[config.mk]
export PLATFORM = asap7
export DESIGN_NAME = mersenne_sweep_scheduler
export DESIGN_NICKNAME = d
export VERILOG_FILES = /design/src/rtl/mersenne_pkg.sv /design/src/rtl/mersenne_result_fifo.sv /design/src/rtl/mersenne_sweep_scheduler.sv
export SDC_FILE = /design/constraint.sdc
export NUM_CORES = 1
export LEC_CHECK = 0
export BUFFER_PORTS_ARGS = -buffer_cell BUFx2_ASAP7_75t_R
export CAP_MARGIN = 30
export CORE_UTILIZATION = 40
export CORNER = WC
export CTS_CLUSTER_SIZE = 10
export DETAILED_ROUTE_END_ITERATION = 10
export PLACE_DENSITY = 0.67
export SETUP_SLACK_MARGIN = 15.0
export SKIP_LAST_GASP = 1
export SYNTH_ARGS = -nofsm -noshare
export SYNTH_HDL_FRONTEND = slang
export SYNTH_HIERARCHICAL = 1
export SYNTH_MINIMUM_KEEP_SIZE = 0
export SYNTH_SLANG_ARGS = --single-unit
[constraint.sdc]
# times in ps, capacitances in fF
create_clock -name clk -period 1570 [get_ports clk]
set_input_delay 235.5 -clock clk [delete_from_list [all_inputs] [get_ports clk]]
set_output_delay 235.5 -clock clk [all_outputs]
set_load 2 [all_outputs]
[src/rtl/mersenne_pkg.sv]
// ============================================================================
// Module   : mersenne_pkg
// Purpose  : Shared widths, FSM state encoding and result record for the
//            Mersenne exponent sweep scheduler.
// Revision : 1.0
// ============================================================================
`default_nettype none

package mersenne_pkg;

  localparam int EXP_W = 8;
  localparam int CYC_W = 16;

  typedef enum logic [2:0] {
    S_IDLE  = 3'd0,
    S_SIEVE = 3'd1,
    S_ISSUE = 3'd2,
    S_WAIT  = 3'd3,
    S_PUSH  = 3'd4,
    S_NEXT  = 3'd5,
    S_FIN   = 3'd6
  } state_e;

  typedef struct packed {
    logic [EXP_W-1:0] exponent;
    logic             is_prime;
    logic [CYC_W-1:0] cycles;
  } result_t;

endpackage

`default_nettype wire

[src/rtl/mersenne_result_fifo.sv]
// ============================================================================
// Module   : mersenne_result_fifo
// Purpose  : Synchronous FIFO of tester results; head is visible while not
//            empty, a pop advances it.
// Revision : 1.0
// ============================================================================
`default_nettype none

module mersenne_result_fifo
  import mersenne_pkg::*;
#(
  parameter int DEPTH = 4
) (
  input  logic    clk,
  input  logic    rst,
  input  logic    push_i,
  input  result_t wdata_i,
  input  logic    pop_i,
  output result_t rdata_o,
  output logic    full_o,
  output logic    empty_o
);

  localparam int AW = $clog2(DEPTH);
  localparam logic [AW:0] C_FULL_CNT = (AW+1)'(DEPTH);

  result_t         mem_q [DEPTH];
  logic [AW-1:0]   wptr_q;
  logic [AW-1:0]   rptr_q;
  logic [AW:0]     count_q;
  logic            w_wr;
  logic            w_rd;

  assign full_o  = (count_q == C_FULL_CNT);
  assign empty_o = (count_q == '0);
  assign w_wr    = push_i & ~full_o;
  assign w_rd    = pop_i & ~empty_o;
  assign rdata_o = mem_q[rptr_q];

  always_ff @(posedge clk) begin
    if (w_wr) begin
      mem_q[wptr_q] <= wdata_i;
    end
  end

  always_ff @(posedge clk) begin
    if (rst) begin
      wptr_q  <= '0;
      rptr_q  <= '0;
      count_q <= '0;
    end else begin
      if (w_wr) begin
        wptr_q <= wptr_q + 1'b1;
      end
      if (w_rd) begin
        rptr_q <= rptr_q + 1'b1;
      end
      case ({w_wr, w_rd})
        2'b10:   count_q <= count_q + 1'b1;
        2'b01:   count_q <= count_q - 1'b1;
        default: count_q <= count_q;
      endcase
    end
  end

endmodule

`default_nettype wire

[src/rtl/mersenne_sweep_scheduler.sv]
// ============================================================================
// Module   : mersenne_sweep_scheduler
// Purpose  : Walks an exponent range, optionally sieves it, drives an external
//            prime tester and queues its verdicts. Option: MERSENNE_SIEVE_EN.
// Revision : 1.0
// ============================================================================
`default_nettype none

module mersenne_sweep_scheduler
  import mersenne_pkg::*;
#(
  parameter int FIFO_DEPTH = 4
) (
  input  logic             clk,
  input  logic             rst,
  input  logic             cfg_valid,
  output logic             cfg_ready,
  input  logic [EXP_W-1:0] cfg_p_lo,
  input  logic [EXP_W-1:0] cfg_p_hi,
  output logic             tst_start,
  output logic [EXP_W-1:0] tst_exponent,
  input  logic             tst_done,
  input  logic             tst_is_prime,
  input  logic [CYC_W-1:0] tst_cycles,
  output logic             res_valid,
  input  logic             res_ready,
  output logic [EXP_W-1:0] res_exponent,
  output logic             res_is_prime,
  output logic [CYC_W-1:0] res_cycles,
  output logic             busy,
  output logic             sweep_done,
  output logic [EXP_W-1:0] tested_count
);

  state_e           state_q, state_d;
  // One bit wider than an exponent so that stepping past 255 cannot wrap.
  logic [EXP_W:0]   p_q, p_d;
  logic [EXP_W-1:0] hi_q, hi_d;
  logic [EXP_W-1:0] cnt_q, cnt_d;
  logic             first_q, first_d;
  logic             prime_q, prime_d;
  logic [CYC_W-1:0] cyc_q, cyc_d;
  logic [EXP_W:0]   w_p_next;

`ifdef MERSENNE_SIEVE_EN
  logic [4:0]       d_q, d_d;
  logic [EXP_W:0]   rem_q, rem_d;
  logic [9:0]       w_dd;

  assign w_dd = {5'd0, d_q} * {5'd0, d_q};
`endif

  result_t w_wdata;
  result_t w_head;
  logic    w_full;
  logic    w_empty;
  logic    w_push;

  assign w_p_next = p_q + 9'd1;
  assign w_push   = (state_q == S_PUSH) && !w_full;
  assign w_wdata  = '{exponent: p_q[EXP_W-1:0], is_prime: prime_q, cycles: cyc_q};

  always_comb begin
    state_d = state_q;
    p_d     = p_q;
    hi_d    = hi_q;
    cnt_d   = cnt_q;
    first_d = first_q;
    prime_d = prime_q;
    cyc_d   = cyc_q;
`ifdef MERSENNE_SIEVE_EN
    d_d     = d_q;
    rem_d   = rem_q;
`endif
    case (state_q)
      S_IDLE: begin
        if (cfg_valid) begin
          p_d     = {1'b0, cfg_p_lo};
          hi_d    = cfg_p_hi;
          cnt_d   = '0;
          state_d = (cfg_p_lo > cfg_p_hi) ? S_FIN : S_SIEVE;
`ifdef MERSENNE_SIEVE_EN
          d_d     = 5'd2;
          rem_d   = {1'b0, cfg_p_lo};
`endif
        end
      end
      S_SIEVE: begin
`ifdef MERSENNE_SIEVE_EN
        // Trial division: one subtraction per cycle, next divisor once the
        // running remainder drops below the current one.
        if (p_q < 9'd2) begin
          state_d = S_NEXT;
        end else if (w_dd > {1'b0, p_q}) begin
          state_d = S_ISSUE;
        end else if (rem_q == '0) begin
          state_d = S_NEXT;
        end else if (rem_q < {4'd0, d_q}) begin
          d_d   = d_q + 5'd1;
          rem_d = p_q;
        end else begin
          rem_d = rem_q - {4'd0, d_q};
        end
`else
        state_d = S_ISSUE;
`endif
      end
      S_ISSUE: begin
        cnt_d   = (cnt_q == 8'hFF) ? cnt_q : cnt_q + 8'd1;
        first_d = 1'b1;
        state_d = S_WAIT;
      end
      S_WAIT: begin
        // The first WAIT cycle may still see the previous test's done.
        first_d = 1'b0;
        if (!first_q && tst_done) begin
          prime_d = tst_is_prime;
          cyc_d   = tst_cycles;
          state_d = S_PUSH;
        end
      end
      S_PUSH: begin
        if (!w_full) begin
          state_d = S_NEXT;
        end
      end
      S_NEXT: begin
        if (w_p_next > {1'b0, hi_q}) begin
          state_d = S_FIN;
        end else begin
          p_d     = w_p_next;
          state_d = S_SIEVE;
`ifdef MERSENNE_SIEVE_EN
          d_d     = 5'd2;
          rem_d   = w_p_next;
`endif
        end
      end
      S_FIN: begin
        state_d = S_IDLE;
      end
      default: begin
        state_d = S_IDLE;
      end
    endcase
  end

  always_ff @(posedge clk) begin
    if (rst) begin
      state_q <= S_IDLE;
      p_q     <= '0;
      hi_q    <= '0;
      cnt_q   <= '0;
      first_q <= 1'b0;
      prime_q <= 1'b0;
      cyc_q   <= '0;
`ifdef MERSENNE_SIEVE_EN
      d_q     <= 5'd2;
      rem_q   <= '0;
`endif
    end else begin
      state_q <= state_d;
      p_q     <= p_d;
      hi_q    <= hi_d;
      cnt_q   <= cnt_d;
      first_q <= first_d;
      prime_q <= prime_d;
      cyc_q   <= cyc_d;
`ifdef MERSENNE_SIEVE_EN
      d_q     <= d_d;
      rem_q   <= rem_d;
`endif
    end
  end

  mersenne_result_fifo #(
    .DEPTH (FIFO_DEPTH)
  ) u_fifo (
    .clk     (clk),
    .rst     (rst),
    .push_i  (w_push),
    .wdata_i (w_wdata),
    .pop_i   (res_ready),
    .rdata_o (w_head),
    .full_o  (w_full),
    .empty_o (w_empty)
  );

  assign cfg_ready    = (state_q == S_IDLE);
  assign busy         = (state_q != S_IDLE);
  assign tst_start    = (state_q == S_ISSUE);
  assign tst_exponent = p_q[EXP_W-1:0];
  assign sweep_done   = (state_q == S_FIN);
  assign tested_count = cnt_q;
  assign res_valid    = !w_empty;
  assign res_exponent = w_empty ? '0 : w_head.exponent;
  assign res_is_prime = w_empty ? 1'b0 : w_head.is_prime;
  assign res_cycles   = w_empty ? '0 : w_head.cycles;

endmodule

`default_nettype wire
Word level (Yosys, flattened, before mapping):

Memories as Yosys holds them, arrays and structs flattened. A register that Yosys moved wholly into a read port is not among the register bits.
Cells that the tools add are included.

* shifts and indexed selects: 0
* multiply operators: 0
* reduce and logical (&&, ||, !) cells: 17
* magnitude comparators: 2
* divide/modulo/power cells: 0
* eq/ne operators: 15
* bitwise logic cells: 4
* multiplexer cells: 21
* add/sub/neg operators: 6

Operator list (number)
* 8-bit 2-to-1 mux: 3
* 9-bit 2-to-1 mux: 2
* 3-bit case mux with 6 select lines: 1
* 9-bit case mux with 2 select lines: 1
* 16-bit 2-to-1 mux: 1
* 8-bit case mux with 2 select lines: 1
* 3-bit 2-to-1 mux: 5
* 3-bit == test (second input constant): 4
* 2-bit inequality test (second input constant): 5
* 9-bit by 1-bit adder with 9-bit output (second input constant): 1
* 9-bit by 8-bit greater-than comparator with 1-bit output: 1
* 3-bit AND reduction: 3
* 8-bit by 1-bit adder with 8-bit output (second input constant): 1
* 8-bit == test (second input constant): 1
* 8-bit greater-than comparator: 1
* 2-bit nonzero test: 4
* 3-bit by 2-bit == test with 1-bit output (second input constant): 2
* 3-bit zero test: 2
* 3-bit case mux with 2 select lines: 1
* 2-bit by 1-bit adder with 2-bit output (second input constant): 2
* 2-bit 2-to-1 mux: 2
* 2-bit AND reduction: 2
* 3-bit by 1-bit adder with 3-bit output (second input constant): 1
* 3-bit by 1-bit == test with 1-bit output (second input constant): 1
* 10 further kinds: 17

* register bits: 53
* latch bits: 0
* output and inout port bits: 46
* input port bits: 38
* RAM bits: 100
* memories: 1
* word-level logic and storage cells: 76
* bits in read-only memories: 0

Memories
* u_fifo.mem_q: words 4, width 25, read ports 1, clocked after Yosys merged registers in 1, wr ports 1, RTL line mersenne_result_fifo.sv:27 `result_t mem_q [DEPTH];`

Logic depth before layout (Yosys ltp):

Gate-level depths: netlist of run 1.

* depth in word-level cells: 6
* depth in mapped cells: 12
* depth with buffers taken out: 8

Cells and area by module:

Netlist of run 1, hierarchy kept.

By module, submodules not included
* mersenne_result_fifo: seq. area each 31.784 um2, cells an instance 598, instances 1, area each 75.247 um2
* mersenne_sweep_scheduler: seq. area each 13.414 um2, cells an instance 433, instances 1, area each 48.887 um2

Worst setup path before layout of run 1:

OpenSTA, ideal clock, no wires.

* path type: flip-flop to flip-flop
* start point: reg p_q[0]
* end point: reg p_q[3]
* path buffers: 3
* clock period less this slack: 604.1 ps
* library setup time: 7.9 ps
* arrival: 596.2 ps
* required time: 1562.1 ps
* stages on the path, launching flop included: 12
* path slack: 965.9 ps
* path through: DFFHQNx1 > BUFx4f > OR5x1 > OR2x2 > AO33x2 > OR4x1 > AND3x1 > OA21x2 > BUFx6f > OR3x1 > OA211x2 > BUFx6f

* longest elaborated chain between the ends: 4
* elaborated cells between the ends (all ways): 6
* classes of those cells: add/sub (1); order compare (1); eq/ne (1); mux (2); reduce/logical (1)

RTL lines
* from (decl): RTL line mersenne_sweep_scheduler.sv:37 `logic [EXP_W:0] p_q, p_d;`
* from (signal assigned): RTL line mersenne_sweep_scheduler.sv:163 `p_q <= p_d;`
* 9-bit by 1-bit adder with 9-bit output (*): RTL line mersenne_sweep_scheduler.sv:59 `assign w_p_next = p_q + 9'd1;`
* 9-bit by 8-bit greater-than comparator with 1-bit output: RTL line mersenne_sweep_scheduler.sv:128 `if (w_p_next > {1'b0, hi_q}) begin`
* 2-bit inequality test (no line)
* 3-bit AND reduction (no line)

Mark *: on every way between the ends. The rest lies on a longest branch, timed or not. The select of a mux whose other input is x is not followed.
A chain may end at the register's enable or synchronous reset.

==> results of run 1 <==
[area by class of cell]
| cell class | instances | area [um^2] | share of cell area (%) |
|---|---|---|---|
| clock buffer | 17 | 3.37 | 2.55 |
| clock inverter | 15 | 4.27 | 3.23 |
| inverter | 138 | 6.04 | 4.57 |
| multi-input combinational | 629 | 62.8 | 47.5 |
| sequential | 155 | 45.2 | 34.2 |
| tap | 128 | 3.73 | 2.82 |
| timing repair buffer | 93 | 6.79 | 5.14 |
[layer usage]
layer / share of wire [%] / vias to the layer above
M1: - / 3373
M2: 43 / 4411
M3: 47 / 384
M4: 8.2 / 56
M5: 2.1 / 0
M6: 0 / 0
M7: 0 / -
[how the worst max path moves through the flow]
stage,to
2_1_floorplan,p_q[3]
4_1_cts,res_is_prime
3_3_place_gp,res_is_prime
5_1_grt,res_cycles[11]
3_5_place_dp,res_cycles[11]
6_report,res_cycles[11]
[layout by cell type (no fill, tap or decap), types with 2 or more instances in the layout]
cell type,instances
DFFHQNx1,154
INVx1,138
BUFx2,92
NAND2x1,87
AO21x2,86
AND3x1,79
OA211x2,65
NOR2x1,62
AO21x1,53
AND2x2,43
OA21x2,42
OR3x1,25
BUFx10,16
AOI21x1,15
OR4x1,8
XNOR2x2,8
OAI21x1,8
OR2x2,7
XOR2x2,7
AOI211x1,5
CKINVDCx8,5
NAND2x2,4
OA22x2,3
NOR3x1,3
AO22x1,3
AO32x1,3
CKINVDCx5p33,3
CKINVDCx6p67,3
INVx5,3
OR5x1,2
MAJx2,2
[report_power, final]
part	internal, mW	total (mW)	switching [mW]
sequential	0.127	0.147	0.0198
combinational	0.0774	0.149	0.0702
clock	0.0419	0.0868	0.0448
[through the flow]
step	instance area (um^2)	hold WS (ps)	power (mW)	worst slack (ps)	utilization, %
finish	132	82.3	0.383	645	43.6
detailed placement	125	82.8	0.300	790	41.1
CTS	132	82.8	0.384	654	43.6
global placement	125	81.4	0.299	797	41.1
floorplan	124	79.2	0.297	966	-
global route	132	87.1	0.397	616	43.6
[state kept, by name (all words and copies together), names as in the netlist, named ones only]
register	flops
u_fifo/wptr_q	2
p_q	9
state_q	3
u_fifo/mem_q	100
u_fifo/count_q	3
cyc_q	16
hi_q	8
prime_q	1
tested_count	8
u_fifo/rptr_q	2
first_q	1
[logic make-up (layout without fill, tap and decap cells)]
logic type                 after synthesis  count (layout)  synth area share (%)
adders and majority gates                2               2                 0.211
DFF                                    155             155                  36.4
AOI/OAI and AO/OA                      288             288                  24.9
xor gates and xnor gates                16              16                  2.08
and+or+nand+nor                        323             323                  23.4
buffers and inverters                  247             263                  13.0
==> results by group, run 1 <==
Placement
  • Placed Instances: 1,143
  • Gpl congestion: 0.551
  • Hpwl dp: 1650 um
  • # port buffers: 83

Yosys
  • Syn avg cell area: 0.120 um^2
  • Async SR Flop Fraction: 0%
  • Top cells by area, synth: DFFHQNx1 36%, AO21x2 7.1%, NAND2x1 6.1%
  • Post-Syn Area: 124 um^2
  • Post-synth top cells: 155 x DFFHQNx1, 138 x INVx1, 87 x NAND2x1, 86 x AO21x2, 79 x AND3x1
  • Synthesized Nets: 1,069
  • Sequential fraction of the synthesis area: 36.4%
  • YS warnings: 33
  • Register bit total from synthesis: 155
  • Synth top area share: 36.4%
  • Yosys top cell by area: DFFHQNx1
  • Top FF cell, synth: DFFHQNx1
  • Yosys cell types: 39
  • Syn Inst Count: 1,031
  • Top-count cell post-synth: DFFHQNx1

Setup path
  • Slowest cell on the critical path: DFFHQNx3
  • Worst Path Arrival: 690 ps
  • CP delay by family, top: buffers and inverters
  • Worst reg2reg path endpoint: u_fifo/mem_q[0][4]
  • Bufs and invs on worst path: 2
  • Worst EP required: 1335 ps
  • Reg2reg start: state_q[2]
  • Reg2Reg Setup Slack: 920 ps
  • Critical Path End Type: output pin
  • Critical Path Fanout Max: 62
  • Startpoint types: flop
  • Crit-path max cell delay: 178 ps
  • Reg2Reg Depth: 6
  • Critical path class: flop to output pin
  • Critical path cell sequence: BUFx3 -> NAND2x1 -> OA211x2 -> AO21x1 -> AND2x2 -> BUFx2
  • Critical path depth: 6

Global route
  • Global-route wire length before repair: 3760 um
  • Grt ovf: 0
  • Number of global-route vias before repair: 7,517
  • Total track usage: 7.56%
  • Grt M4 use: 2.58%
  • M3 Use GR: 14.5%
  • GR M2 Demand/Resource: 18.2%
  • Gr busiest metal: M2
  • Largest net degree at the start of global routing: 63

Cells and area
  • ANT cells: 0
  • Fillers: 1,514
  • Nets: 1,072
  • Finished Layout Cells: 1,175
  • Area Overhead vs Synth: 6.48%
  • Share of layout cells above drive strength 1: 38.0%

Hold path
  • Hold Path Stages: 1
  • Hold Path Sink: u_fifo/mem_q[1][1]
  • Hold Path Class: flop to flop
  • Hold_sp: u_fifo/mem_q[1][1]

Pwr
  • Pleak: 1800 nW
  • Worst VDD drop: 0.00101 V
  • PwrDens: 2890 nW/um^2

Floorplanning
  • Die Y: 19.6 um
  • I/O pins: 84
  • Initial core utilization: 40.9%
  • Core ar.: 303 um^2
  • Die area: 385 um^2
  • Die width: 19.6 um
  • Cell Rows: 64

STA
  • Fmax: 1.08 GHz
  • Period utilization: 58.9%
  • Worst-Margin Slew: 288 ps
  • Final Max Tran Viols: 0
  • RSZ-0062 raised after global routing: no
  • Relative slew slack: 10.0%
  • Final Hold Fails: 0
  • Setup TNS: 0 ps
  • Post-Route Skew: 9.78 ps
  • Setup-failing EPs final: 0
  • Final min period: 925 ps

Clock tree
  • Post_cts resized: 0
  • CTS tree: done
  • CTS sink cnt: 155
  • CTS Root Cell: BUFx4
  • Max H-tree Level: 4
  • CTS Buffer Depth: 2
  • Worst-Skew Late Latency: 127 ps
  • # hold bufs at CTS: 0
  • CTS Buf Count: 17
  • Clk pin slew, worst setup/hold paths: 27 ps
  • Setup Fix Bufs, Post-CTS: 0

Run status
  • Status: complete, no violations

Route
  • Wire length on M2: 1010 um
  • Total number of vias: 8,224
  • Post-route DRC: 0
  • WL/cell: 2.02 um
  • Post-DRT Antenna Nets: 0
  • Routed WL: 2380 um
  • First-pass detailed-route iteration total: 4
  • M3 Wirelength: 1120 um
  • Initial DRC count: 168
  • Via density: 7.00
  • M4 WL: 196 um

Run
  • Max-cap violations: 0
Note: power is estimated with default switching activity, not from simulation.
==> run 2, diff against run 1 <==
PLACE_DENSITY = 0.69   (was 0.67)
clock period = 840 ps   (was 1570 ps; I/O delays follow)
==> run 2 against run 1 <==
  * Sequential share of layout area is 0.26 points higher
  * Global-route usage down 0.12 points
  * Clock power increased by 100%
  * Critical path type unchanged
  * Critical endpoint is now res_cycles[7]
==> results by group, run 2 (synthesis gave the netlist of run 1 again) <==
Floorplanning
  • Die area: 385 um^2 (unchanged)
  • Cell Rows: 64 (unchanged)
  • Initial core utilization: 40.9% (unchanged)
  • Core ar.: 303 um^2 (unchanged)
  • I/O pins: 84 (unchanged)
  • Die width: 19.6 um (unchanged)
  • Die Y: 19.6 um (unchanged)

Cells and area
  • Biggest regs: u_fifo/mem_q x100, cyc_q x16, p_q x9
  • Biggest register: u_fifo/mem_q
  • Design area: 131 um^2 (-0.76%)
  • ANT cells: 0 (unchanged)
  • Most frequent cells in the layout: 154 x DFFHQNx1, 138 x INVx1, 91 x BUFx2
  • Most common cell after layout, fill and taps aside: DFFHQNx1
  • Area Overhead vs Synth: 5.67%
  • Largest register FFs: 100 (unchanged)
  • Nets: 1,074 (+0.19%)
  • Share of layout cells above drive strength 1: 38.1% (+0.12 points)
  • Finished Layout Cells: 1,177 (+0.17%)
  • Fillers: 1,545 (+2.0%)

Clock tree
  • Worst-Skew Late Latency: 127 ps (about the same)
  • CTS sink cnt: 155 (unchanged)
  • Setup Fix Bufs, Post-CTS: 0 (unchanged)
  • Post_cts resized: 0 (unchanged)
  • CTS tree: done
  • Clk pin slew, worst setup/hold paths: 26 ps (about the same)
  • CTS Buf Count: 17 (unchanged)
  • CTS Buffer Depth: 2 (unchanged)
  • CTS Root Cell: BUFx4
  • Max H-tree Level: 4 (unchanged)
  • # hold bufs at CTS: 0 (unchanged)

Pwr
  • Overall power: 0.730 mW (+91%)
  • Share of power burned in registers: 37.6% (-0.8 points)
  • Comb power frac: 38.2% (-0.7 points)
  • Cell-internal power: 0.486 mW (+98%)
  • Pleak: 1830 nW (+1.3%)
  • Worst VDD drop: 0.00155 V (+53%)
  • Switching share of power: 33.1% (-2.1 points)
  • Psw: 0.242 mW (+79%)
  • Clock power frac: 24.2% (+1.5 points)
  • PwrDens: 5560 nW/um^2 (+92%)

Global route
  • Largest net degree at the start of global routing: 35 (-44%)
  • Global-route wire length before repair: 3700 um (-1.5%)
  • Grt ovf: 0 (unchanged)
  • Total track usage: 7.44% (-0.12 points)
  • Number of global-route vias before repair: 7,570 (+0.71%)

Placement
  • # port buffers: 83 (unchanged)
  • Placed Instances: 1,145 (+0.17%)
  • Hpwl dp: 1620 um (-1.8%)
  • Gpl congestion: 0.535 (-2.9%)
  • DP Area: 125 um^2 (+0.18%)

Setup path
  • Startpoint types: flop
  • Worst EP required: 714 ps (-621 ps)
  • Critical Path End Type: output pin
  • Worst Path Arrival: 586 ps (-104 ps)
  • Reg2Reg Depth: 8 (+2)
  • Critical Path Fanout Max: 33 (-47%)
  • Critical path class: flop to output pin

Route
  • Wire length on M2: 978 um (-3.6%)
  • Post-DRT Antenna Nets: 0 (unchanged)
  • M4 WL: 197 um (+0.51%)
  • First-pass detailed-route iteration total: 3 (-1)
  • Total number of vias: 8,263 (+0.47%)
  • Initial DRC count: 180 (+7.1%)
  • Via density: 7.02 (+0.30%)
  • M3 Wirelength: 1110 um (-0.27%)
  • Post-route DRC: 0 (unchanged)
  • WL/cell: 2.00 um (-1.1%)
  • Routed WL: 2360 um (-0.88%)

STA
  • Fmax: 1.41 GHz
  • Post-Route Skew: 8.97 ps (-0.806 ps)
  • RSZ-0062 raised after global routing: no
  • Final Max Tran Viols: 0 (unchanged)
  • Period utilization: 84.7%
  • Setup-failing EPs final: 0 (unchanged)
  • Setup TNS: 0 ps (unchanged)
  • Final min period: 712 ps
  • Worst-Margin Slew: 231 ps (-57.3 ps)
  • Final Hold Fails: 0 (unchanged)
  • Relative slew slack: 27.9% (+18 points)

Run
  • Max-cap violations: 0 (unchanged)

Hold path
  • Hold Path Class: input port to flop
  • Hold Path Stages: 2 (+1)

Run status
  • Status: complete, no violations
## run 2: power by group through the flow
stage               logic [mW]  clock network [mW]  registers (mW)
floorplan                0.285                   0           0.269
global placement         0.277                   0           0.280
detailed placement       0.279                   0           0.280
CTS                      0.280               0.178           0.274
global route             0.293               0.184           0.277
finish                   0.279               0.177           0.274
## run 2: metrics by stage
stage	hold slack (ps)	utilization (%)	setup slack, ps
floorplan	79.2	-	236
global placement	81.1	41.1	215
detailed placement	81.5	41.1	209
CTS	44.1	43.3	119
global route	38.6	43.3	96.5
finish	48.3	43.3	128
## run 2: layer usage
| metal | vias up | share of wire [%] | GRT usage, % |
|---|---|---|---|
| M7 | - | 0 | 0 |
| M1 | 3378 | - | - |
| M3 | 389 | 47 | 14.5 |
| M6 | 0 | 0 | 0 |
| M4 | 69 | 8.4 | 2.15 |
| M5 | 0 | 2.9 | 2.03 |
| M2 | 4427 | 41 | 17.6 |
## run 2: worst max-delay path, stage by stage (launching register included)
cell and delay, ps:
DFFHQNx3 168, BUFx2 101, NAND2x1 22, OA211x2 56, AO21x1 42, AND2x2 34
BUFx2 34
## run 2: path summary, 6_finish.rpt
kind / startpoint / end / slack, ps
min: tst_cycles[1] / cyc_q[1] / 48
max reg2reg: p_q[1] / p_q[4] / 200
max: flop / res_cycles[7] / 128
min reg2reg: u_fifo/mem_q[2][1] / u_fifo/mem_q[2][1] / 81
## run 2: cell type report
type | count | area (um^2) | area share [%]
Tap cell | 128 | 3.73 | 2.85
Sequential cell | 155 | 45.2 | 34.5
Inverter | 138 | 6.04 | 4.60
Timing Repair Buffer | 95 | 7.01 | 5.35
Clock buffer | 21 | 4.88 | 3.72
Clock inverter | 11 | 1.53 | 1.17
Multi-Input combinational cell | 629 | 62.8 | 47.8
==> run 3, diff against run 2 <==
PLACE_DENSITY = 0.67   (was 0.69)
clock period = 720 ps   (was 840 ps; I/O delays follow)
==> run 3 against run 2 <==
  * Count of clock-buffer cells in the layout increased by 1
  * First-iteration DRC count increased by 12%
  * Highest routed layer unchanged
  * Final cell count increased by 0.51%
  * Critical endpoint is now res_exponent[0]
  * Hold slack got worse by 18 ps
==> results by group, run 3 (synthesis gave the netlist of run 1 again) <==
Cells and area
  • ANT cells: 0 (unchanged)
  • Nets: 1,080 (+0.56%)
  • Fillers: 1,555 (+0.65%)
  • Biggest register: u_fifo/mem_q
  • Most frequent cells in the layout: 154 x DFFHQNx1, 138 x INVx1, 95 x BUFx2
  • Biggest regs: u_fifo/mem_q x100, cyc_q x16, p_q x9
  • Share of layout cells above drive strength 1: 38.5% (+0.35 points)
  • Largest register FFs: 100 (unchanged)
  • Area Overhead vs Synth: 6.38%
  • Most common cell after layout, fill and taps aside: DFFHQNx1

STA
  • Final min period: 665 ps
  • Relative slew slack: 29.3% (+1.4 points)
  • RSZ-0062 raised after global routing: no
  • Worst-Margin Slew: 226 ps (-4.34 ps)
  • Final worst slack: 54.9 ps (-73.5 ps)
  • Setup TNS: 0 ps (unchanged)
  • Fmax: 1.50 GHz
  • Setup-failing EPs final: 0 (unchanged)
  • Post-Route Skew: 7.91 ps (-1.06 ps)
  • Period utilization: 92.4%
  • Final Max Tran Viols: 0 (unchanged)
  • Final Hold Fails: 0 (unchanged)

Placement
  • Setup WS pre-CTS: 99.4 ps (-110 ps)
  • # port buffers: 83 (unchanged)
  • Gpl congestion: 0.550 (+2.8%)
  • Hpwl dp: 1610 um (-0.12%)

Setup path
  • Reg2Reg Setup Slack: 93 ps (-107 ps)
  • Critical Path End Type: output pin
  • Worst Path Arrival: 557 ps (-28 ps)
  • Critical Path Fanout Max: 30 (-9.1%)
  • Worst reg2reg path endpoint: p_q[4]
  • Startpoint types: flop
  • Worst EP required: 612 ps (-102 ps)
  • Reg2reg start: p_q[0]
  • Reg2Reg Depth: 8 (unchanged)
  • Critical path class: flop to output pin

Pwr
  • Psw: 0.283 mW (+17%)
  • Clock power frac: 23.7% (-0.5 points)
  • Comb power frac: 38.7% (+0.5 points)
  • Cell-internal power: 0.561 mW (+15%)
  • Worst VDD drop: 0.00201 V (+30%)
  • Switching share of power: 33.4% (+0.28 points)
  • PwrDens: 6400 nW/um^2 (+15%)
  • Overall power: 0.845 mW (+16%)
  • Pleak: 1840 nW (+0.89%)
  • Share of power burned in registers: 37.7% (about the same)

Global route
  • Largest net degree at the start of global routing: 35 (unchanged)
  • Grt ovf: 0 (unchanged)
  • Number of global-route vias before repair: 7,453 (-1.5%)
  • Global-route wire length before repair: 3690 um (-0.30%)
  • Total track usage: 7.48% (+0.040 points)

Hold path
  • Hold Path Sink: cyc_q[1]
  • Hold Path Class: input port to flop
  • Hold Path Stages: 2 (unchanged)
  • Hold_sp: tst_cycles[1]

Clock tree
  • Setup Fix Bufs, Post-CTS: 0 (unchanged)
  • Post_cts resized: 0 (unchanged)
  • CTS sink cnt: 155 (unchanged)
  • CTS Root Cell: BUFx4
  • CTS Buf Count: 17 (unchanged)
  • CTS tree: done
  • Max H-tree Level: 4 (unchanged)
  • Worst-Skew Late Latency: 126 ps (about the same)
  • # hold bufs at CTS: 0 (unchanged)
  • Clk pin slew, worst setup/hold paths: 26 ps (about the same)
  • CTS Buffer Depth: 2 (unchanged)

Floorplanning
  • I/O pins: 84 (unchanged)
  • Core ar.: 303 um^2 (unchanged)
  • Cell Rows: 64 (unchanged)
  • Initial core utilization: 40.9% (unchanged)
  • Die Y: 19.6 um (unchanged)
  • Die area: 385 um^2 (unchanged)
  • Die width: 19.6 um (unchanged)

Route
  • WL/cell: 2.01 um (+0.42%)
  • Post-route DRC: 0 (unchanged)
  • Via density: 6.94 (-1.1%)
  • First-pass detailed-route iteration total: 3 (unchanged)
  • Routed WL: 2380 um (+0.93%)
  • Total number of vias: 8,215 (-0.58%)
  • Post-DRT Antenna Nets: 0 (unchanged)
  • Initial DRC count: 202 (+12%)

Run
  • Max-cap violations: 0 (unchanged)

Run status
  • Status: complete, no violations
==> run 3: layout make-up <==
type / instances / area, um^2 / area share (%)
multi-input cells: 629 / 62.8 / 47.5
flip-flops and latches: 155 / 45.2 / 34.2
repair buffers: 101 / 7.71 / 5.84
inverters: 138 / 6.04 / 4.57
clock buffers: 22 / 4.68 / 3.54
well taps: 128 / 3.73 / 2.83
clock inverters: 10 / 1.91 / 1.45
==> run 3: power groups by stage <==
stage                     Sequential (mW)  Clock (mW)  Combinational [mW]
after floorplan                     0.313           0               0.332
after detailed placement            0.326           0               0.327
after global placement              0.325           0               0.326
after CTS                           0.318       0.202               0.328
after global routing                0.321       0.209               0.345
final                               0.318       0.200               0.327
==> run 3: worst max-delay path by stage <==
stage            from              end  slack, ps  depth (start not counted)
2_1_floorplan  p_q[0]           p_q[3]        116                         11
5_1_grt          flop  res_exponent[0]         30                          5
3_5_place_dp   p_q[0]           p_q[5]         99                          8
6_report         flop  res_exponent[0]         55                          5
3_3_place_gp   p_q[0]           p_q[5]        103                          8
4_1_cts          flop  res_exponent[0]         22                          6
==> run 3: stage by stage <==
stage / instance area, um^2 / instances / utilization (%) / hold slack [ps]
after floorplan: 124 / 1031 / - / 79.2
after global placement: 125 / 1150 / 41.3 / 81.2
after detailed placement: 125 / 1150 / 41.3 / 81.7
after CTS: 132 / 1182 / 43.5 / 25.5
after global routing: 132 / 1183 / 43.5 / 20.0
final: 132 / 1183 / 43.5 / 29.8
==> run 3: layer usage <==
layer  up-vias  GRT usage, %  routed length, um
M1        3389             -                  -
M2        4420          18.2               1030
M3         350          14.1               1110
M4          56          2.25                177
M5           0          2.01                 60
M6           0             0                  0
M7           -             0                  0
==> run 3: critical path: stages (launching register included) <==
cell,delay [ps]
DFFHQNx3,160
BUFx5,88
OA211x2,65
AO21x1,40
AND2x2,32
BUFx2,33
